The PDK used here is ASAP7 with modified .lib files: the timing, capacitance and power values were changed, while the .lef, .gds and wire RC files are unchanged. All results below are for the modified .lib, and differ from what the original PDK gives.

`config.mk`:
```
export PLATFORM = asap7
export DESIGN_NAME = img_decr
export DESIGN_NICKNAME = d
export VERILOG_FILES = /design/src/rtl/img_decr.sv
export SDC_FILE = /design/constraint.sdc
export NUM_CORES = 1
export LEC_CHECK = 0
export ABC_AREA = 1
export BUFFER_PORTS_ARGS = -buffer_cell BUFx2_ASAP7_75t_R
export CAP_MARGIN = 20
export CORE_AREA = 1 1 10.5 10.7
export CORNER = WC
export DETAILED_ROUTE_END_ITERATION = 8
export DIE_AREA = 0 0 11.5 11.7
export PLACE_DENSITY = 0.79
export SETUP_SLACK_MARGIN = 50.0
export SKIP_LAST_GASP = 1
export SLEW_MARGIN = 15
export SYNTH_ARGS = -nofsm -noshare
export SYNTH_HDL_FRONTEND = slang
export SYNTH_SLANG_ARGS = --single-unit
export WC_NLDM_LIB_FILES = /design/modified/asap7sc7p5t_AO_RVT_SS_nldm_211120.lib /design/modified/asap7sc7p5t_INVBUF_RVT_SS_nldm_220122.lib /design/modified/asap7sc7p5t_OA_RVT_SS_nldm_211120.lib /design/modified/asap7sc7p5t_SIMPLE_RVT_SS_nldm_211120.lib /design/modified/asap7sc7p5t_SEQ_RVT_SS_nldm_220123.lib
```
`constraint.sdc`:
```
# times in ps, capacitances in fF
create_clock -name clk -period 930 [get_ports clk]
set_input_delay 186 -clock clk [delete_from_list [all_inputs] [get_ports clk]]
set_output_delay 186 -clock clk [all_outputs]
set_load 5 [all_outputs]
```
`src/rtl/img_decr.sv`:
```
// img_decr: streaming one-pixel-per-cycle image decryptor (pass, subtract, invert, LFSR-XOR).
// Optional per-frame XOR checksum output enabled by defining IMGDECR_CKSUM_EN.
module img_decr #(
  parameter int FRAME_LEN = 250000
) (
  input  logic       clk,
  input  logic       rst,
  input  logic [0:7] ibyte,
  input  logic       ivalid,
  output logic       iready,
  input  logic [7:0] value,
  input  logic [0:1] select,
  output logic [0:7] obyte,
  output logic       ovalid,
  input  logic       oready,
`ifdef IMGDECR_CKSUM_EN
  output logic [7:0] cksum,
`endif
  output logic       frame_done
);

  localparam int CW = $clog2(FRAME_LEN + 1);

  typedef enum logic [1:0] {IDLE, STREAM, FLUSH} state_t;
  typedef enum logic [1:0] {M_PASS, M_SUB, M_INV, M_XOR} mode_t;

  state_t         state, state_nxt;
  mode_t          mode_r, mode_eff;
  logic [CW-1:0]  count;
  logic [7:0]     key_r, lfsr, key_eff, k_eff, pix, dec;
  logic           in_xfer, out_xfer, last_px;

  function automatic logic [7:0] lfsr_step(input logic [7:0] k);
    return {k[6:0], k[7] ^ k[5] ^ k[4] ^ k[3]};
  endfunction

  assign iready   = (!ovalid || oready) && (state != FLUSH);
  assign in_xfer  = ivalid && iready;
  assign out_xfer = ovalid && oready;
  assign pix      = ibyte;

  // The first pixel of a frame must see the freshly sampled key, mode and seed.
  assign key_eff  = (state == IDLE) ? value : key_r;
  assign mode_eff = (state == IDLE) ? mode_t'(select) : mode_r;
  assign k_eff    = (state == IDLE) ? ((value == 8'h00) ? 8'h01 : value) : lfsr;
  assign last_px  = (state == IDLE) ? (FRAME_LEN == 1) : (count == CW'(FRAME_LEN - 1));

  always_comb begin
    // NOTE: every combinational output gets a default first so no latch is inferred.
    dec = pix;
    unique case (mode_eff)
      M_PASS: dec = pix;
      M_SUB:  dec = pix - key_eff;
      M_INV:  dec = ~pix;
      M_XOR:  dec = pix ^ k_eff;
    endcase
  end

  always_comb begin
    state_nxt = state;
    unique case (state)
      IDLE:    if (in_xfer) state_nxt = last_px ? FLUSH : STREAM;
      STREAM:  if (in_xfer && last_px) state_nxt = FLUSH;
      FLUSH:   if (out_xfer) state_nxt = IDLE;
      default: state_nxt = IDLE;
    endcase
  end

  // NOTE: sequential state uses non-blocking assignments so all registers update together.
  always_ff @(posedge clk or posedge rst) begin
    if (rst) begin
      state      <= IDLE;
      count      <= '0;
      lfsr       <= 8'h01;
      key_r      <= 8'h00;
      mode_r     <= M_PASS;
      obyte      <= 8'h00;
      ovalid     <= 1'b0;
      frame_done <= 1'b0;
    end else begin
      state      <= state_nxt;
      frame_done <= (state == FLUSH) && out_xfer;

      if (in_xfer) begin
        lfsr   <= lfsr_step(k_eff);
        obyte  <= dec;
        ovalid <= 1'b1;
        if (state == IDLE) begin
          key_r  <= value;
          mode_r <= mode_t'(select);
          count  <= CW'(1);
        end else begin
          count  <= count + CW'(1);
        end
      end else if (oready) begin
        ovalid <= 1'b0;
      end

      if (state == FLUSH && out_xfer) count <= '0;
    end
  end

`ifdef IMGDECR_CKSUM_EN
  always_ff @(posedge clk or posedge rst) begin
    if (rst)                            cksum <= 8'h00;
    else if (in_xfer && state == IDLE)  cksum <= 8'h00;
    else if (out_xfer)                  cksum <= cksum ^ obyte;
  end
`endif

endmodule
```
`asap7_excerpts/config.mk`:
```
# Some lines of asap7/config.mk
# The design's config.mk overrides what is set with ?=.
export DONT_USE_CELLS          = *x1p*_ASAP7* *xp*_ASAP7*
export DONT_USE_CELLS          += SDF* ICG*
export IO_PLACER_H             ?= M4
export IO_PLACER_V             ?= M5
export PLACE_DENSITY ?= 0.60
export MIN_ROUTING_LAYER       ?= M2
export MIN_CLK_ROUTING_LAYER   ?= M4
export MAX_ROUTING_LAYER       ?= M7
```
`asap7_excerpts/tech.lef`:
```
# Some lines of asap7/lef/asap7_tech_1x_201209.lef
LAYER M1
  TYPE ROUTING ;
  DIRECTION VERTICAL ;
  PITCH 0.036 ;
  WIDTH 0.018 ;
END M1
LAYER M2
  TYPE ROUTING ;
  DIRECTION HORIZONTAL ;
  WIDTH 0.018 ;
  PITCH 0.045 0.036 ;
END M2
LAYER M3
  TYPE ROUTING ;
  DIRECTION VERTICAL ;
  PITCH 0.036 ;
  WIDTH 0.018 ;
END M3
LAYER M4
  TYPE ROUTING ;
  DIRECTION HORIZONTAL ;
  PITCH 0.048 ;
  WIDTH 0.024 ;
END M4
LAYER M5
  TYPE ROUTING ;
  DIRECTION VERTICAL ;
  PITCH 0.048 ;
  WIDTH 0.024 ;
END M5
LAYER M6
  TYPE ROUTING ;
  DIRECTION HORIZONTAL ;
  PITCH 0.064 ;
  WIDTH 0.032 ;
END M6
LAYER M7
  TYPE ROUTING ;
  DIRECTION VERTICAL ;
  PITCH 0.064 ;
  WIDTH 0.032 ;
  TYPE ROUTING ;
  DIRECTION VERTICAL ;
END M7
# Some lines of asap7/lef/asap7sc7p5t_28_R_1x_220121a.lef
SITE asap7sc7p5t
  CLASS CORE ;
  SIZE 0.054 BY 0.270 ;
END asap7sc7p5t
```
`asap7_excerpts/setRC.tcl`:
```
# Some lines of asap7/setRC.tcl
# Resistance in kohm and capacitance in fF, per um of wire. Final timing uses extracted values instead.
set_layer_rc -layer M2 -resistance 4.62311E-02 -capacitance 1.84542E-01
set_layer_rc -layer M3 -resistance 3.63251E-02 -capacitance 1.53955E-01
set_layer_rc -layer M4 -resistance 2.03083E-02 -capacitance 1.89434E-01
set_layer_rc -layer M5 -resistance 1.93005E-02 -capacitance 1.71593E-01
set_layer_rc -layer M6 -resistance 1.18619E-02 -capacitance 1.76146E-01
set_layer_rc -layer M7 -resistance 1.25311E-02 -capacitance 1.47030E-01
set_wire_rc -signal -resistance 3.23151E-02 -capacitance 1.73323E-01
set_wire_rc -clock -resistance 5.13971E-02 -capacitance 1.44549E-01
```
`asap7_excerpts/modified/cells.lib`:
```
/* Modified .lib (not the original ASAP7 values) */
/* An excerpt, not the whole library; the values are the modified ones that the flow read. It holds,
   for a selection of cell families, the type with the most instances after synthesis of run 1. It
   also covers part of the worst setup path after layout of run 1. Some of that path's arcs have
   their delay table, with only the index points near the path's slews and loads. Where several
   tables fit an arc's edges, the slowest sets its delay; tables that set no delay on this path are
   left out. The other tables are samples, cut to their first index points. All files have the units
   and conditions of the first. Everything else is left out. */
/* /design/modified/asap7sc7p5t_AO_RVT_SS_nldm_211120.lib (modified) */
library (asap7sc7p5t_AO_RVT_SS_nldm_211120) {
  delay_model : table_lookup;
  capacitive_load_unit (1,ff);
  leakage_power_unit : "1pW";
  time_unit : "1ps";
  voltage_unit : "1V";
  input_threshold_pct_fall : 50;
  input_threshold_pct_rise : 50;
  nom_voltage : 0.63;
  output_threshold_pct_fall : 50;
  output_threshold_pct_rise : 50;
  slew_lower_threshold_pct_fall : 10;
  slew_lower_threshold_pct_rise : 10;
  slew_upper_threshold_pct_fall : 90;
  slew_upper_threshold_pct_rise : 90;
  lu_table_template (delay_template_7x7_x1) {
    variable_1 : input_net_transition;
    variable_2 : total_output_net_capacitance;
  }
  cell (AO21x1_ASAP7_75t_R) {
    area : 0.08748;
    leakage_power () {
      value : 1005.21;
    }
    pin (Y) {
      direction : output;
      function : "(A1 * A2) + (B)";
    }
    pin (A1) {
      direction : input;
      capacitance : 0.452765;
    }
    pin (A2) {
      direction : input;
      capacitance : 0.464862;
    }
    pin (B) {
      direction : input;
      capacitance : 0.465644;
    }
  }
  cell (AOI21x1_ASAP7_75t_R) {
    area : 0.11664;
    pin (Y) {
      direction : output;
      function : "(!A1 * !B) + (!A2 * !B)";
      timing () {
        related_pin : "B";
        timing_sense : negative_unate;
        timing_type : combinational;
        when : "(A1 * !A2)";
        cell_rise (delay_template_7x7_x1) {
          index_1 ("20, 40, 80");
          index_2 ("2.88, 5.76");
          values ( \
            "47.244, 73.1734", \
            "56.0984, 82.21", \
            "72.1851, 100.402" \
          );
        }
      }
    }
    pin (A1) {
      direction : input;
      capacitance : 0.905916;
    }
    pin (A2) {
      direction : input;
      capacitance : 0.77911;
    }
    pin (B) {
      direction : input;
      capacitance : 0.938388;
    }
  }
}
/* /design/modified/asap7sc7p5t_INVBUF_RVT_SS_nldm_220122.lib (modified) */
library (asap7sc7p5t_INVBUF_RVT_SS_nldm_211120) {
  lu_table_template (delay_template_7x7_x1) {
    variable_1 : input_net_transition;
    variable_2 : total_output_net_capacitance;
  }
  cell (BUFx2_ASAP7_75t_R) {
    area : 0.0729;
    leakage_power () {
      value : 1697.31;
    }
    pin (Y) {
      direction : output;
      function : "A";
      timing () {
        related_pin : "A";
        timing_sense : positive_unate;
        timing_type : combinational;
        cell_rise (delay_template_7x7_x1) {
          index_1 ("5, 10");
          index_2 ("1.44, 2.88, 5.76");
          values ( \
            "28.8004, 35.0517, 46.4512", \
            "31.039, 37.3182, 48.6004" \
          );
        }
      }
    }
    pin (A) {
      direction : input;
      capacitance : 0.450785;
    }
  }
  cell (INVx1_ASAP7_75t_R) {
    area : 0.04374;
    leakage_power () {
      value : 473.796;
    }
    pin (Y) {
      direction : output;
      function : "!A";
    }
    pin (A) {
      direction : input;
      capacitance : 0.584554;
    }
  }
  cell (INVx4_ASAP7_75t_R) {
    area : 0.08748;
    pin (Y) {
      direction : output;
      function : "!A";
      timing () {
        related_pin : "A";
        timing_sense : negative_unate;
        timing_type : combinational;
        cell_fall (delay_template_7x7_x1) {
          index_1 ("40, 80, 160");
          index_2 ("2.88, 5.76, 11.52");
          values ( \
            "19.2398, 25.7449, 35.4399", \
            "25.9493, 35.002, 48.627", \
            "34.8989, 47.4751, 66.497" \
          );
        }
      }
    }
    pin (A) {
      direction : input;
      capacitance : 2.19265;
    }
  }
}
/* /design/modified/asap7sc7p5t_OA_RVT_SS_nldm_211120.lib (modified) */
library (asap7sc7p5t_OA_RVT_SS_nldm_211120) {
  lu_table_template (delay_template_7x7_x1) {
    variable_1 : input_net_transition;
    variable_2 : total_output_net_capacitance;
  }
  power_lut_template (power_template_7x7_x1) {
    variable_1 : input_transition_time;
    variable_2 : total_output_net_capacitance;
  }
  cell (OAI21x1_ASAP7_75t_R) {
    area : 0.11664;
    leakage_power () {
      value : 1011.88;
    }
    pin (Y) {
      direction : output;
      function : "(!A1 * !A2) + (!B)";
      timing () {
        related_pin : "A2";
        timing_sense : negative_unate;
        timing_type : combinational;
        cell_rise (delay_template_7x7_x1) {
          index_1 ("10, 20, 40");
          index_2 ("0.72, 1.44");
          values ( \
            "17.6832, 22.6752", \
            "20.426, 25.4427", \
            "24.8573, 30.5306" \
          );
        }
      }
      internal_power () {
        related_pin : "B";
        when : "(!A1 * A2)";
        rise_power (power_template_7x7_x1) {
          index_1 ("5, 10");
          index_2 ("0.72, 1.44, 2.88");
          values ( \
            "0.195235, 0.197678, 0.199821", \
            "0.191765, 0.194202, 0.197658" \
          );
        }
      }
    }
    pin (A1) {
      direction : input;
      capacitance : 0.935698;
    }
    pin (A2) {
      direction : input;
      capacitance : 0.795674;
    }
    pin (B) {
      direction : input;
      capacitance : 1.06248;
    }
  }
}
/* /design/modified/asap7sc7p5t_SIMPLE_RVT_SS_nldm_211120.lib (modified) */
library (asap7sc7p5t_SIMPLE_RVT_SS_nldm_211120) {
  lu_table_template (delay_template_7x7_x1) {
    variable_1 : input_net_transition;
    variable_2 : total_output_net_capacitance;
  }
  power_lut_template (power_template_7x7_x1) {
    variable_1 : input_transition_time;
    variable_2 : total_output_net_capacitance;
  }
  cell (AND3x1_ASAP7_75t_R) {
    area : 0.08748;
    leakage_power () {
      value : 1221.32;
    }
    pin (Y) {
      direction : output;
      function : "(A * B * C)";
      timing () {
        related_pin : "A";
        timing_sense : positive_unate;
        timing_type : combinational;
        cell_rise (delay_template_7x7_x1) {
          index_1 ("5, 10");
          index_2 ("0.72, 1.44");
          values ( \
            "55.988, 66.173", \
            "58.1014, 68.2264" \
          );
        }
      }
    }
    pin (A) {
      direction : input;
      capacitance : 0.449908;
    }
    pin (B) {
      direction : input;
      capacitance : 0.419129;
    }
    pin (C) {
      direction : input;
      capacitance : 0.418481;
    }
  }
  cell (FAx1_ASAP7_75t_R) {
    area : 0.20412;
    leakage_power () {
      value : 2471.7;
    }
    pin (CON) {
      direction : output;
      function : "(!A * !B) + (!A * !CI) + (!B * !CI)";
      timing () {
        related_pin : "A";
        timing_sense : negative_unate;
        timing_type : combinational;
        cell_rise (delay_template_7x7_x1) {
          index_1 ("5, 10");
          index_2 ("0.72, 1.44");
          values ( \
            "30.7655, 40.6078", \
            "32.5627, 42.435" \
          );
        }
      }
    }
    pin (SN) {
      direction : output;
      function : "(A * B * !CI) + (A * !B * CI) + (!A * B * CI) + (!A * !B * !CI)";
    }
    pin (A) {
      direction : input;
      capacitance : 1.69823;
    }
    pin (B) {
      direction : input;
      capacitance : 1.85817;
    }
    pin (CI) {
      direction : input;
      capacitance : 1.41006;
    }
  }
  cell (NAND2x1_ASAP7_75t_R) {
    area : 0.08748;
    leakage_power () {
      value : 1172.88;
    }
    pin (Y) {
      direction : output;
      function : "(!A) + (!B)";
      timing () {
        related_pin : "A";
        timing_sense : negative_unate;
        timing_type : combinational;
        cell_rise (delay_template_7x7_x1) {
          index_1 ("20, 40");
          index_2 ("0.72, 1.44, 2.88");
          values ( \
            "22.5576, 27.8841, 38.3304", \
            "30.0225, 36.1226, 46.7503" \
          );
        }
      }
    }
    pin (A) {
      direction : input;
      capacitance : 0.943397;
    }
    pin (B) {
      direction : input;
      capacitance : 0.942933;
    }
  }
  cell (NOR2x1_ASAP7_75t_R) {
    area : 0.08748;
    leakage_power () {
      value : 933.246;
    }
    pin (Y) {
      direction : output;
      function : "(!A * !B)";
      internal_power () {
        related_pin : "B";
        rise_power (power_template_7x7_x1) {
          index_1 ("5, 10, 20");
          index_2 ("0.72, 1.44");
          values ( \
            "0.100275, 0.101735", \
            "0.0975867, 0.0993373", \
            "0.0954178, 0.0968419" \
          );
        }
      }
    }
    pin (A) {
      direction : input;
      capacitance : 0.714556;
    }
    pin (B) {
      direction : input;
      capacitance : 0.726297;
    }
  }
  cell (NOR2x2_ASAP7_75t_R) {
    area : 0.1458;
    pin (Y) {
      direction : output;
      function : "(!A * !B)";
      timing () {
        related_pin : "B";
        timing_sense : negative_unate;
        timing_type : combinational;
        cell_rise (delay_template_7x7_x1) {
          index_1 ("20, 40, 80");
          index_2 ("11.52, 23.04, 46.08");
          values ( \
            "55.1853, 96.1708, 178.27", \
            "62.3514, 103.381, 185.149", \
            "76.6459, 117.859, 199.768" \
          );
        }
      }
    }
    pin (A) {
      direction : input;
      capacitance : 1.3757;
    }
    pin (B) {
      direction : input;
      capacitance : 1.46469;
    }
  }
  cell (OR3x1_ASAP7_75t_R) {
    area : 0.08748;
    leakage_power () {
      value : 1093.58;
    }
    pin (Y) {
      direction : output;
      function : "(A) + (B) + (C)";
      timing () {
        related_pin : "A";
        timing_sense : positive_unate;
        timing_type : combinational;
        cell_rise (delay_template_7x7_x1) {
          index_1 ("5, 10, 20");
          index_2 ("0.72, 1.44, 2.88");
          values ( \
            "22.9085, 28.712, 39.8328", \
            "24.9852, 30.8173, 41.9905", \
            "29.1269, 34.928, 45.9742" \
          );
        }
      }
    }
    pin (A) {
      direction : input;
      capacitance : 0.455819;
    }
    pin (B) {
      direction : input;
      capacitance : 0.424049;
    }
    pin (C) {
      direction : input;
      capacitance : 0.424482;
    }
  }
  cell (TIEHIx1_ASAP7_75t_R) {
    area : 0.04374;
    leakage_power () {
      value : 0.86896;
    }
    pin (H) {
      direction : output;
      function : "1";
    }
  }
  cell (XNOR2x2_ASAP7_75t_R) {
    area : 0.16038;
    pin (Y) {
      direction : output;
      function : "(A * B) + (!A * !B)";
      timing () {
        related_pin : "B";
        timing_sense : negative_unate;
        timing_type : combinational;
        when : "!A";
        cell_fall (delay_template_7x7_x1) {
          index_1 ("20, 40");
          index_2 ("1.44, 2.88");
          values ( \
            "52.5944, 57.8565", \
            "57.6835, 62.9542" \
          );
        }
      }
    }
    pin (A) {
      direction : input;
      capacitance : 0.730775;
    }
    pin (B) {
      direction : input;
      capacitance : 0.695621;
    }
  }
  cell (XOR2x2_ASAP7_75t_R) {
    area : 0.16038;
    leakage_power () {
      value : 2633.22;
    }
    pin (Y) {
      direction : output;
      function : "(A * !B) + (!A * B)";
    }
    pin (A) {
      direction : input;
      capacitance : 0.686277;
    }
    pin (B) {
      direction : input;
      capacitance : 0.729936;
    }
  }
}
/* /design/modified/asap7sc7p5t_SEQ_RVT_SS_nldm_220123.lib (modified) */
library (asap7sc7p5t_SEQ_RVT_SS_nldm_220123) {
  lu_table_template (delay_template_7x7) {
    variable_1 : input_net_transition;
    variable_2 : total_output_net_capacitance;
  }
  power_lut_template (passive_power_template_7x1) {
    variable_1 : input_transition_time;
  }
  cell (DFFASRHQNx1_ASAP7_75t_R) {
    area : 0.37908;
    leakage_power () {
      value : 2763.03;
    }
    pin (QN) {
      direction : output;
      function : "IQN";
      timing () {
        related_pin : "CLK";
        timing_sense : non_unate;
        timing_type : rising_edge;
        cell_rise (delay_template_7x7) {
          index_1 ("80, 160");
          index_2 ("5.76, 11.52, 23.04");
          values ( \
            "198.42, 252.413, 355.719", \
            "219.82, 273.813, 377.088" \
          );
        }
      }
    }
    pin (CLK) {
      direction : input;
      capacitance : 0.420963;
      internal_power () {
        when : "(!D * !RESETN * !SETN * !QN)";
        rise_power (passive_power_template_7x1) {
          index_1 ("5, 10");
          values ( \
            "0.120993, 0.120097" \
          );
        }
      }
    }
    pin (D) {
      direction : input;
      capacitance : 0.511977;
    }
    pin (RESETN) {
      direction : input;
      capacitance : 0.682904;
    }
    pin (SETN) {
      direction : input;
      capacitance : 0.995618;
    }
    ff (IQN,IQNN) {
      clear : "!SETN";
      clocked_on : "CLK";
      next_state : "!D";
      preset : "!RESETN";
    }
  }
}
```
Results with the modified .lib:
* Use of the excerpt's cells after synthesis of run 1
** Cells by type
- INVx1 :: number 68, total area 2.974 um^2
- NOR2x1 :: number 66, total area 5.774 um^2
- DFFASRHQNx1 :: number 48, total area 18.196 um^2
- OAI21x1 :: number 42, total area 4.899 um^2
- AO21x1 :: number 40, total area 3.499 um^2
- NAND2x1 :: number 32, total area 2.799 um^2
- XOR2x2 :: number 14, total area 2.245 um^2
- AOI21x1 :: number 12, total area 1.400 um^2
- BUFx2 :: number 8, total area 0.583 um^2
- OR3x1 :: number 6, total area 0.525 um^2
- NOR2x2 :: number 5, total area 0.729 um^2
- XNOR2x2 :: number 3, total area 0.481 um^2
- AND3x1 :: number 3, total area 0.262 um^2
- FAx1 :: number 1, total area 0.204 um^2
- INVx4 :: number 1, total area 0.087 um^2
- TIEHIx1 :: number 1, total area 0.044 um^2
- other types (19) :: number 60, total area 7.844 um^2
- total :: number 410, total area 52.546 um^2

* Slew, load and delay along the final worst setup path of run 1
With extracted wires. A load is pins plus wire; the timer also models wire resistance, so a delay can differ from the table's value at that load.
** Start of the path
- Path type :: reg2reg
- Launch clock arrival :: 100.1 ps
** Arcs
- DFFASRHQNx1 :: pins CLK->QN, edges rise->rise, wire delay to the input 0.0 ps, input transition 80.1 ps, fanout 8, output load 9.65 fF, cell delay 234.5 ps, output arrival 334.7 ps
- INVx5 :: pins A->Y, edges rise->fall, wire delay to the input 0.6 ps, input transition 221.7 ps, fanout 5, output load 4.58 fF, cell delay 43.6 ps, output arrival 378.9 ps
- NOR2x2 :: pins B->Y, edges fall->rise, wire delay to the input 0.4 ps, input transition 55.7 ps, fanout 16, output load 15.73 fF, cell delay 81.3 ps, output arrival 460.5 ps
- NOR2x1 :: pins B->Y, edges rise->fall, wire delay to the input 4.0 ps, input transition 142.6 ps, fanout 1, output load 1.04 fF, cell delay 45.1 ps, output arrival 509.6 ps
- AOI21x1 :: pins B->Y, edges fall->rise, wire delay to the input 0.1 ps, input transition 45.8 ps, fanout 4, output load 4.50 fF, cell delay 73.2 ps, output arrival 582.9 ps
- INVx4 :: pins A->Y, edges rise->fall, wire delay to the input 0.3 ps, input transition 126.3 ps, fanout 10, output load 10.76 fF, cell delay 55.2 ps, output arrival 638.4 ps
- NOR2x2 :: pins B->Y, edges fall->rise, wire delay to the input 2.7 ps, input transition 69.9 ps, fanout 12, output load 12.10 fF, cell delay 73.9 ps, output arrival 714.9 ps
- NAND2x1 :: pins B->Y, edges rise->fall, wire delay to the input 3.3 ps, input transition 115.1 ps, fanout 1, output load 1.07 fF, cell delay 32.2 ps, output arrival 750.5 ps
- NAND2x1 :: pins A->Y, edges fall->rise, wire delay to the input 0.1 ps, input transition 39.0 ps, fanout 1, output load 0.83 fF, cell delay 30.5 ps, output arrival 781.1 ps
- XNOR2x2 :: pins B->Y, edges rise->fall, wire delay to the input 0.1 ps, input transition 31.0 ps, fanout 1, output load 0.83 fF, cell delay 53.2 ps, output arrival 834.4 ps
- OAI21x1 :: pins A2->Y, edges fall->rise, wire delay to the input 0.0 ps, input transition 14.6 ps, fanout 1, output load 0.59 fF, cell delay 18.1 ps, output arrival 852.4 ps
** End of the path
- Arrival time :: 852.5 ps
- Required time :: 995.4 ps
- Slack :: 142.9 ps

Results with the modified .lib:
==> results of run 1 <==
==> logic make-up (layout without fill, tap and decap cells) <==
kind of cell	Yosys count	count (layout)
AO/OA/AOI/OAI	113	113
XOR/XNOR	17	17
adder cells (fa/ha/maj)	1	1
buffers and inverters	92	121
flip-flops	48	48
other	1	48
AND/OR/NAND/NOR	138	138
==> through the flow <==
| step | instances | hold WS (ps) | setup slack [ps] | cell area [µm²] |
|---|---|---|---|---|
| after CTS | 556 | 66.0 | 148 | 58.1 |
| after detailed placement | 548 | 122 | 165 | 57.4 |
| after floorplan | 457 | 117 | 295 | 54.6 |
| after global placement | 548 | 123 | 180 | 57.4 |
| final | 556 | 65.9 | 143 | 58.1 |
| after global routing | 556 | 63.4 | 112 | 58.1 |
==> critical path: stages (launching register included) <==
cell and delay (ps):
DFFASRHQNx1 235, INVx5 44, NOR2x2 81, NOR2x1 45, AOI21x1 73, INVx4 55, NOR2x2 74, NAND2x1 32
NAND2x1 31, XNOR2x2 53, OAI21x1 18
==> final timing paths <==
path	cells past startpoint	end	slack, ps	from
max in group asynchronous	3	lfsr[0]$_DFFE_PP1P_	610	rst
max	10	obyte[7]$_DFFE_PP0P_	143	state[1]$_DFFE_PP0P_
min	2	key_r[6]$_DFFE_PP0P_	66	rst
max reg2reg	10	obyte[7]$_DFFE_PP0P_	143	state[1]$_DFFE_PP0P_
min reg2reg	1	obyte[2]$_DFFE_PP0P_	119	obyte[2]$_DFFE_PP0P_
min in group clk	3	obyte[7]$_DFFE_PP0P_	101	ibyte[7]
==> cells in the mapped netlist <==
cell type	instances	area, µm²
INVx3	3	0.219
NOR2x2	5	0.729
OAI21x1	42	4.90
BUFx12f	4	1.05
NOR3x1	7	1.12
NAND3x1	7	1.12
AO32x1	1	0.117
AOI22x1	2	0.292
NOR2x1	66	5.77
XOR2x2	14	2.25
OA22x2	1	0.146
OR4x1	4	0.408
DFFASRHQNx1	48	18.2
NAND2x1	32	2.80
XNOR2x2	3	0.481
OR5x1	1	0.117
AND2x2	1	0.0875
OAI22x1	4	0.583
AND3x2	2	0.204
AND3x1	3	0.262
AND2x4	1	0.146
INVx4	1	0.0875
INVx2	3	0.175
TIEHIx1	1	0.0437
AOI21x1	12	1.40
AO21x1	40	3.50
INVx5	2	0.204
BUFx2	8	0.583
OR3x1	6	0.525
NAND2x2	3	0.437
OA211x2	2	0.233
INVx1	68	2.97
OA21x2	9	0.919
FAx1	1	0.204
BUFx3	3	0.262
==> where the power goes <==
part	switching (mW)	internal, mW	total, mW
registers	0.0115	0.0359	0.0474
clock network	0.0159	0.00600	0.0219
logic	0.109	0.0581	0.167
==> area by class of cell <==
| class | instances | area share [%] |
|---|---|---|
| Sequential cell | 48 | 31.3 |
| Multi-Input combinational cell | 269 | 49.5 |
| Tie cell | 48 | 3.61 |
| Timing Repair Buffer | 36 | 4.62 |
| Inverter | 77 | 6.32 |
| Clock inverter | 2 | 0.301 |
| Clock buffer | 6 | 0.828 |
| Tap cell | 70 | 3.51 |
==> layer usage <==
layer,up-vias,part of all wire [%]
M5,0,2.3
M6,0,0
M1,1396,-
M7,-,0
M3,159,55
M4,26,7.5
M2,1953,35
==> registers in the layout, indices dropped and copies added, names as in the netlist <==
name,cells
mode_r,2
obyte,8
ovalid,1
lfsr,8
frame_done,1
count,18
key_r,8
state,2
==> impl_metrics.py, run 1 <==
metrics = {
    "job": {
        "drv_cap": 0,
    },
    "drt": {
        "first_pass_iters": 4,
        "wire_per_inst_um": 1.66,
        "wl_um": 925,
        "m2Wirelength_um": 326,
        "wl_m3_um": 507,
        "dr.first_iter.drc_count": 94,
        "via_per_inst": 6.36,
        "drc": 0,
        "wl_m4_um": 69,
        "vias": 3534,
        "drtAntennaViolNets": 0,
    },
    "setup_path": {
        "crit_fanout": 16,
        "cp-end-kind": "register",
        "start_kind": "register",
        "critPathKind": "reg -> reg",
        "arrival_ps": 852,
        "crit_required_ps": 995,
    },
    "power_and_ir_drop": {
        "ir_worst_vdd_uv": 1540,
        "power_mw": 0.236,
        "cellPowerDensity_mw_per_mm2": 4070,
        "p_leak_nw": 360,
    },
    "sta": {
        "setup_viol": 0,
        "rsz0062_at_grt": "no",
        "hold_viol_final": 0,
        "post-route-min-period_ps": 787,
        "fin_setup_tns_ps": 0,
        "period_share_pct": 84.6,
        "worstMarginPinSlew_ps": 245,
        "slew_headroom_pct": 23.5,
        "clock_skew_ps": 11.6,
        "fmax_ghz": 1.27,
        "report.final.slew_viol_count": 0,
    },
    "logic_synthesis": {
        "ys_seq_area_share_pct": 34.6,
        "synth_adder_area_share_pct": 0.388,
        "synth.distinct_cells": 35,
        "synthCells": 410,
        "synthSimpleGateAreaFrac_pct": 26.1,
        "synth_comb_area_leader": "simple AND/OR/NAND/NOR gates",
        "synth_xor_area_share_pct": 5.19,
        "synth_area_per_cell_um2": 0.128,
        "yosys_warnings": 1,
        "synth_compound_area_share_pct": 23.0,
        "synth.cell_area_um2": 52.5,
        "ys_seq_elements": 48,
    },
    "clocking": {
        "cts_max_path_buffers": 2,
        "postCtsResizedCells": 0,
        "clkSinkCount": 48,
        "cts_tree": "done",
        "h-tree-depth": 2,
        "cts_setup_buffers": 0,
        "cts_made_buffers": 5,
        "holdBufCountCts": 0,
        "path_clk_slew_ps": 85,
        "clock-root-buffer": "BUFx2",
        "clk_latency_ps": 102,
    },
    "cells_and_area": {
        "multi_input_area_um2": 28.8,
        "synthToLayoutAreaGrowth_pct": 10.6,
        "drive_gt1_share_pct": 19.5,
        "layout_common_cells": "INVx1 (67), NOR2x1 (66), DFFASRHQNx1 (48), TIEHIx1 (48), OAI21x1 (42)",
        "fin_nets": 508,
        "utilization_pct": 65.1,
        "layout_commonest_cell": "INVx1",
        "final.fill_count": 488,
        "seq_area_um2": 18.2,
        "antenna_cells": 0,
    },
    "grt": {
        "track_usage_pct": 8.67,
        "grt_pass1_wl_um": 1530,
        "grt_pass1_vias": 3287,
        "grt.m4_usage_pct": 1.68,
        "grt_overflow": 0,
        "grt_start_max_net_pins": 37,
        "gr-usage-m2_pct": 19.5,
        "gr-max-usage-layer": "M2",
        "use_m3_pct": 18.9,
    },
    "hold_path": {
        "hold_class": "in -> async",
    },
    "floorplan": {
        "start_util_pct": 58.8,
        "chipWidth_um": 11.5,
        "dieArea_um2": 135,
        "num_rows": 35,
        "coreArea_um2": 89.3,
        "die_h_um": 11.7,
        "ios": 33,
    },
    "placed_design": {
        "gp_congestion": 0.581,
        "dp_hpwl_um": 742,
        "portBuffers": 32,
    },
    "run_status": {
        "outcome": "completed",
    },
}
No activity file was read; power rests on OpenSTA's default activity.
==> inputs of run 2 (changes only) <==
--- a/config.mk
+++ b/config.mk
@@ -8,11 +8,11 @@
 export ABC_AREA = 1
 export BUFFER_PORTS_ARGS = -buffer_cell BUFx2_ASAP7_75t_R
 export CAP_MARGIN = 20
-export CORE_AREA = 1 1 10.5 10.7
+export CORE_AREA = 1 1 10.9 11.1
 export CORNER = WC
 export DETAILED_ROUTE_END_ITERATION = 8
-export DIE_AREA = 0 0 11.5 11.7
-export PLACE_DENSITY = 0.79
+export DIE_AREA = 0 0 11.9 12.1
+export PLACE_DENSITY = 0.77
 export SETUP_SLACK_MARGIN = 50.0
 export SKIP_LAST_GASP = 1
 export SLEW_MARGIN = 15
==> constraint.sdc (replaced) <==
# times in ps, capacitances in fF
create_clock -name clk -period 700 [get_ports clk]
set_input_delay 140 -clock clk [delete_from_list [all_inputs] [get_ports clk]]
set_output_delay 140 -clock clk [all_outputs]
set_load 5 [all_outputs]
Results with the modified .lib:
==> impl_metrics.py, run 2 (synthesis results as in run 1) <==
metrics = {
    "sta": {
        "period_share_pct": 91.2,
        "rsz0062_at_grt": "yes",
        "worstMarginPinSlew_ps": 167,
        "hold_viol_final": 0,
        "clock_skew_ps": 12.3,
        "report.final.slew_viol_count": 0,
        "fmax_ghz": 1.57,
        "post-route-min-period_ps": 638,
        "slew_headroom_pct": 48.0,
        "setup_viol": 0,
    },
    "power_and_ir_drop": {
        "p_leak_nw": 415,
        "cellPowerDensity_mw_per_mm2": 5540,
        "p_comb_share_pct": 74.7,
        "seqPwrFrac_pct": 17.6,
        "swShare_pct": 55.5,
        "ir_worst_vdd_uv": 2010,
        "intPower_mw": 0.151,
        "pwr-share-clk_pct": 7.7,
        "switching_power_mw": 0.189,
    },
    "clocking": {
        "clkSinkCount": 48,
        "path_clk_slew_ps": 77,
        "cts_made_buffers": 5,
        "cts_max_path_buffers": 2,
        "h-tree-depth": 2,
        "clock-root-buffer": "BUFx2",
        "holdBufCountCts": 0,
        "clk_latency_ps": 101,
        "cts_tree": "done",
    },
    "grt": {
        "grt_pass1_vias": 3443,
        "grt_pass1_wl_um": 1590,
        "grt_start_max_net_pins": 28,
        "grt_overflow": 0,
        "track_usage_pct": 8.47,
    },
    "floorplan": {
        "chipWidth_um": 11.9,
        "num_rows": 37,
        "die_h_um": 12.1,
        "dieArea_um2": 144,
        "ios": 33,
        "start_util_pct": 53.5,
        "coreArea_um2": 98.2,
    },
    "cells_and_area": {
        "fin_nets": 536,
        "antenna_cells": 0,
        "utilization_pct": 62.7,
        "drive_gt1_share_pct": 25.1,
        "layout_common_cells": "INVx1 (66), NOR2x1 (65), DFFASRHQNx1 (48), TIEHIx1 (48), OAI21x1 (42)",
        "final_cells": 588,
        "regMostFlops": "count",
        "synthToLayoutAreaGrowth_pct": 17.1,
        "layout_commonest_cell": "INVx1",
        "largest_register_ffs": 18,
    },
    "drt": {
        "vias": 3678,
        "wl_m4_um": 84,
        "first_pass_iters": 3,
        "drtAntennaViolNets": 0,
        "wire_per_inst_um": 1.65,
        "dr.first_iter.drc_count": 72,
        "drc": 0,
        "via_per_inst": 6.26,
        "wl_um": 973,
        "wl_m3_um": 526,
        "m2Wirelength_um": 344,
    },
    "job": {
        "drv_cap": 0,
    },
    "hold_path": {
        "hold_class": "in -> async",
    },
    "setup_path": {
        "cp-end-kind": "register",
        "start_kind": "register",
        "crit_fanout": 5,
        "crit_required_ps": 767,
        "arrival_ps": 706,
        "critPathKind": "reg -> reg",
    },
    "placed_design": {
        "dp_hpwl_um": 735,
        "portBuffers": 32,
        "gp_congestion": 0.582,
        "placedCellCount": 555,
    },
    "run_status": {
        "outcome": "completed",
    },
}
[run 2: cell count changes in the layout (fill, tap and decap cells not counted), moves of 2 or more]
cell     delta
BUFx4f      +4
BUFx6f      +5
BUFx3      +19
NAND3x1     -2
NAND3x2     +2
[run 2: worst paths after layout]
kind,startpoint,end,slack (ps),cells after the start
worst max register to register,state[1]$_DFFE_PP0P_,obyte[1]$_DFFE_PP0P_,62,13
max in group asynchronous,rst,obyte[5]$_DFFE_PP0P_,469,3
worst min register to register,obyte[4]$_DFFE_PP0P_,obyte[4]$_DFFE_PP0P_,117,1
min in group clk,ibyte[7],obyte[7]$_DFFE_PP0P_,57,3
worst max-delay path,state[1]$_DFFE_PP0P_,obyte[1]$_DFFE_PP0P_,62,13
worst min-delay path,rst,mode_r[1]$_DFFE_PP0P_,46,2
[run 2: critical path: stages, from the launching register on]
cell,delay [ps]
DFFASRHQNx1,157
BUFx6f,56
BUFx4f,42
BUFx6f,35
AOI21x1,43
NOR2x1,44
XOR2x2,54
NAND3x1,36
NOR2x1,38
NOR2x1,25
OAI21x1,19
OAI21x1,20
INVx1,18
OAI21x1,19
[run 2: cell type report]
| cell class | count | area [µm²] |
|---|---|---|
| sequential | 48 | 18.2 |
| inverter | 77 | 3.70 |
| tie | 48 | 2.10 |
| timing repair buffer | 64 | 5.58 |
| multi-input combinational | 269 | 29.2 |
| clock buffer | 6 | 0.437 |
| clock inverter | 2 | 0.131 |
| fill | 505 | 36.7 |
| tap | 74 | 2.16 |
[run 2: repair_timing]
action,CTS,global route
setup endpoints to repair,35,30
gates resized for setup,10,9
pin swaps,6,8
setup buffers,9,16
[run 2: metal layers]
layer	global-route usage (%)	share of wire [%]	vias up
M7	0	0	-
M4	1.96	8.6	23
M6	0	0	0
M1	-	-	1450
M5	1.62	1.8	0
M3	18.5	54	179
M2	18.9	35	2026
[run 2: per-stage QoR]
step | instance area (µm²) | TNS [ps] | hold WS [ps] | setup slack [ps] | total power [mW]
6_report | 61.5 | 0 | 45.7 | 61.7 | 0.341
4_1_cts | 59.8 | 0 | 46.7 | 48.3 | 0.326
5_1_grt | 61.5 | 0 | 41.6 | 33.0 | 0.359
3_3_place_gp | 57.9 | 0 | 122 | 8.25 | 0.285
2_1_floorplan | 54.6 | 0 | 117 | 65.4 | 0.266
3_5_place_dp | 57.9 | -1.43 | 122 | -1.43 | 0.287
[run 2: power by group through the flow]
stage | Combinational, mW | Sequential, mW | Clock (mW)
6_report | 0.254 | 0.0601 | 0.0262
5_1_grt | 0.268 | 0.0614 | 0.0289
4_1_cts | 0.239 | 0.0604 | 0.0270
3_5_place_dp | 0.224 | 0.0628 | 0
3_3_place_gp | 0.222 | 0.0626 | 0
2_1_floorplan | 0.205 | 0.0601 | 0
==> inputs of run 3 (changes only) <==
==> constraint.sdc (replaced) <==
# times in ps, capacitances in fF
create_clock -name clk -period 700 [get_ports clk]
set_input_delay 105 -clock clk [delete_from_list [all_inputs] [get_ports clk]]
set_output_delay 105 -clock clk [all_outputs]
set_load 5 [all_outputs]
Results with the modified .lib:
==> impl_metrics.py, run 3 (synthesis results as in run 1) <==
metrics = {
    "setup_path": {
        "reg2reg_to": "obyte[1]$_DFFE_PP0P_",
        "critPathKind": "reg -> reg",
        "crit-reg2reg-launch": "state[0]$_DFFE_PP0P_",
        "worstRegToRegCells": 14,
        "cp-end-kind": "register",
        "arrival_ps": 715,
        "r2r_setup_slack_ps": 59,
        "crit_fanout": 12,
        "crit_required_ps": 774,
        "start_kind": "register",
    },
    "drt": {
        "via_per_inst": 6.27,
        "dr.first_iter.drc_count": 51,
        "drc": 0,
        "wire_per_inst_um": 1.65,
        "vias": 3697,
        "first_pass_iters": 4,
        "wl_um": 973,
        "drtAntennaViolNets": 0,
    },
    "power_and_ir_drop": {
        "power_mw": 0.347,
        "pwr-share-clk_pct": 8.0,
        "switching_power_mw": 0.192,
        "ir_worst_vdd_uv": 2330,
        "intPower_mw": 0.154,
        "p_leak_nw": 416,
        "p_comb_share_pct": 74.7,
        "cellPowerDensity_mw_per_mm2": 5640,
        "swShare_pct": 55.4,
        "seqPwrFrac_pct": 17.4,
    },
    "cells_and_area": {
        "largest_register_ffs": 18,
        "layout_common_cells": "INVx1 (66), NOR2x1 (63), DFFASRHQNx1 (48), TIEHIx1 (48), OAI21x1 (42)",
        "layout_commonest_cell": "INVx1",
        "drive_gt1_share_pct": 25.2,
        "utilization_pct": 62.7,
        "seq_area_um2": 18.2,
        "antenna_cells": 0,
        "design_area_um2": 61.5,
        "multi_input_area_um2": 29.2,
        "synthToLayoutAreaGrowth_pct": 17.1,
        "final.fill_count": 521,
        "fin_nets": 538,
        "regMostFlops": "count",
        "final_cells": 590,
    },
    "grt": {
        "track_usage_pct": 8.31,
        "grt_overflow": 0,
        "grt_start_max_net_pins": 30,
        "grt_pass1_vias": 3392,
        "grt_pass1_wl_um": 1550,
    },
    "sta": {
        "report.final.slew_viol_count": 0,
        "clock_skew_ps": 14.1,
        "setup_viol": 0,
        "fin_setup_tns_ps": 0,
        "hold-worst-slack_ps": 17.6,
        "period_share_pct": 91.6,
        "rsz0062_at_grt": "yes",
        "worstMarginPinSlew_ps": 217,
        "slew_headroom_pct": 32.3,
        "hold_viol_final": 0,
        "post-route-min-period_ps": 641,
        "fmax_ghz": 1.56,
        "setup_ws_ps": 59.0,
    },
    "run_status": {
        "outcome": "completed",
    },
    "floorplan": {
        "start_util_pct": 53.5,
        "coreArea_um2": 98.2,
        "ios": 33,
        "dieArea_um2": 144,
        "num_rows": 37,
        "die_h_um": 12.1,
        "chipWidth_um": 11.9,
    },
    "placed_design": {
        "portBuffers": 32,
        "gp_congestion": 0.578,
        "post-place-ws_ps": -0.694,
        "dp_hpwl_um": 733,
        "dpl_cell_area_um2": 58.0,
        "placedCellCount": 556,
    },
    "clocking": {
        "clkSinkCount": 48,
        "clock-root-buffer": "BUFx2",
        "cts_max_path_buffers": 2,
        "cts_tree": "done",
        "path_clk_slew_ps": 89,
        "h-tree-depth": 2,
        "holdBufCountCts": 0,
        "cts_made_buffers": 5,
        "clk_latency_ps": 105,
    },
    "hold_path": {
        "hold_class": "in -> async",
    },
    "job": {
        "drv_cap": 0,
    },
}
==> run 3: cell count changes in the layout (fill, tap and decap cells not counted) <==
cell / delta
BUFx4f: -5
BUFx3: +3
NOR2x2: +3
BUFx6f: +2
NAND3x1: +2
NAND3x2: -2
NOR2x1: -2
AND3x1: +1
AND3x2: -1
INVx2: +1
INVx3: -1
INVx4: +1
==> run 3: layout make-up <==
type / instances / share of cell area, %
clock buffer: 5 / 0.592
clock inverter: 3 / 0.355
inverter: 77 / 5.99
multi-input combinational: 270 / 47.4
sequential: 48 / 29.6
tap: 74 / 3.51
tie: 48 / 3.41
timing repair buffer: 65 / 9.14
==> run 3: what timing repair did <==
item,4_1_cts,5_1_grt
cloned,0,1
setup buffers,8,17
hold endpoints to repair,0,0
setup endpoints to repair,26,15
pin swaps,3,10
gates resized for setup,6,6
==> run 3: how the worst max path moves through the flow <==
stage | from | endpoint | cells past startpoint
5_1_grt | state[0]$_DFFE_PP0P_ | obyte[1]$_DFFE_PP0P_ | 14
3_3_place_gp | state[0]$_DFFE_PP0P_ | count[11]$_DFFE_PP0P_ | 11
4_1_cts | state[1]$_DFFE_PP0P_ | obyte[1]$_DFFE_PP0P_ | 14
2_1_floorplan | state[1]$_DFFE_PP0P_ | obyte[1]$_DFFE_PP0P_ | 12
6_report | state[0]$_DFFE_PP0P_ | obyte[1]$_DFFE_PP0P_ | 14
3_5_place_dp | state[0]$_DFFE_PP0P_ | obyte[1]$_DFFE_PP0P_ | 11
==> run 3: power by group through the flow <==
stage               Combinational [mW]  Sequential (mW)  Clock, mW
floorplan                        0.205           0.0601          0
global placement                 0.222           0.0626          0
detailed placement               0.225           0.0627          0
CTS                              0.237           0.0602     0.0283
global route                     0.272           0.0616     0.0302
finish                           0.259           0.0602     0.0276
==> run 3: routing by layer <==
layer  track usage [%]  up-vias  wire (µm)
M1                   -     1457          -
M2                18.6     2043        353
M3                18.0      171        522
M4                1.79       26         73
M5                1.96        0         23
M6                   0        0          0
M7                   0        -          0
==> run 3: critical path: stages, from the launching register on <==
cell         delay (ps)
DFFASRHQNx1         155
BUFx6f               52
INVx5                25
NOR2x2               36
BUFx6f               53
NOR2x1               40
NOR2x1               38
XOR2x2               48
NAND2x1              27
NOR2x1               32
NOR2x1               25
OAI21x1              19
OAI21x1              24
INVx1                18
OAI21x1              19
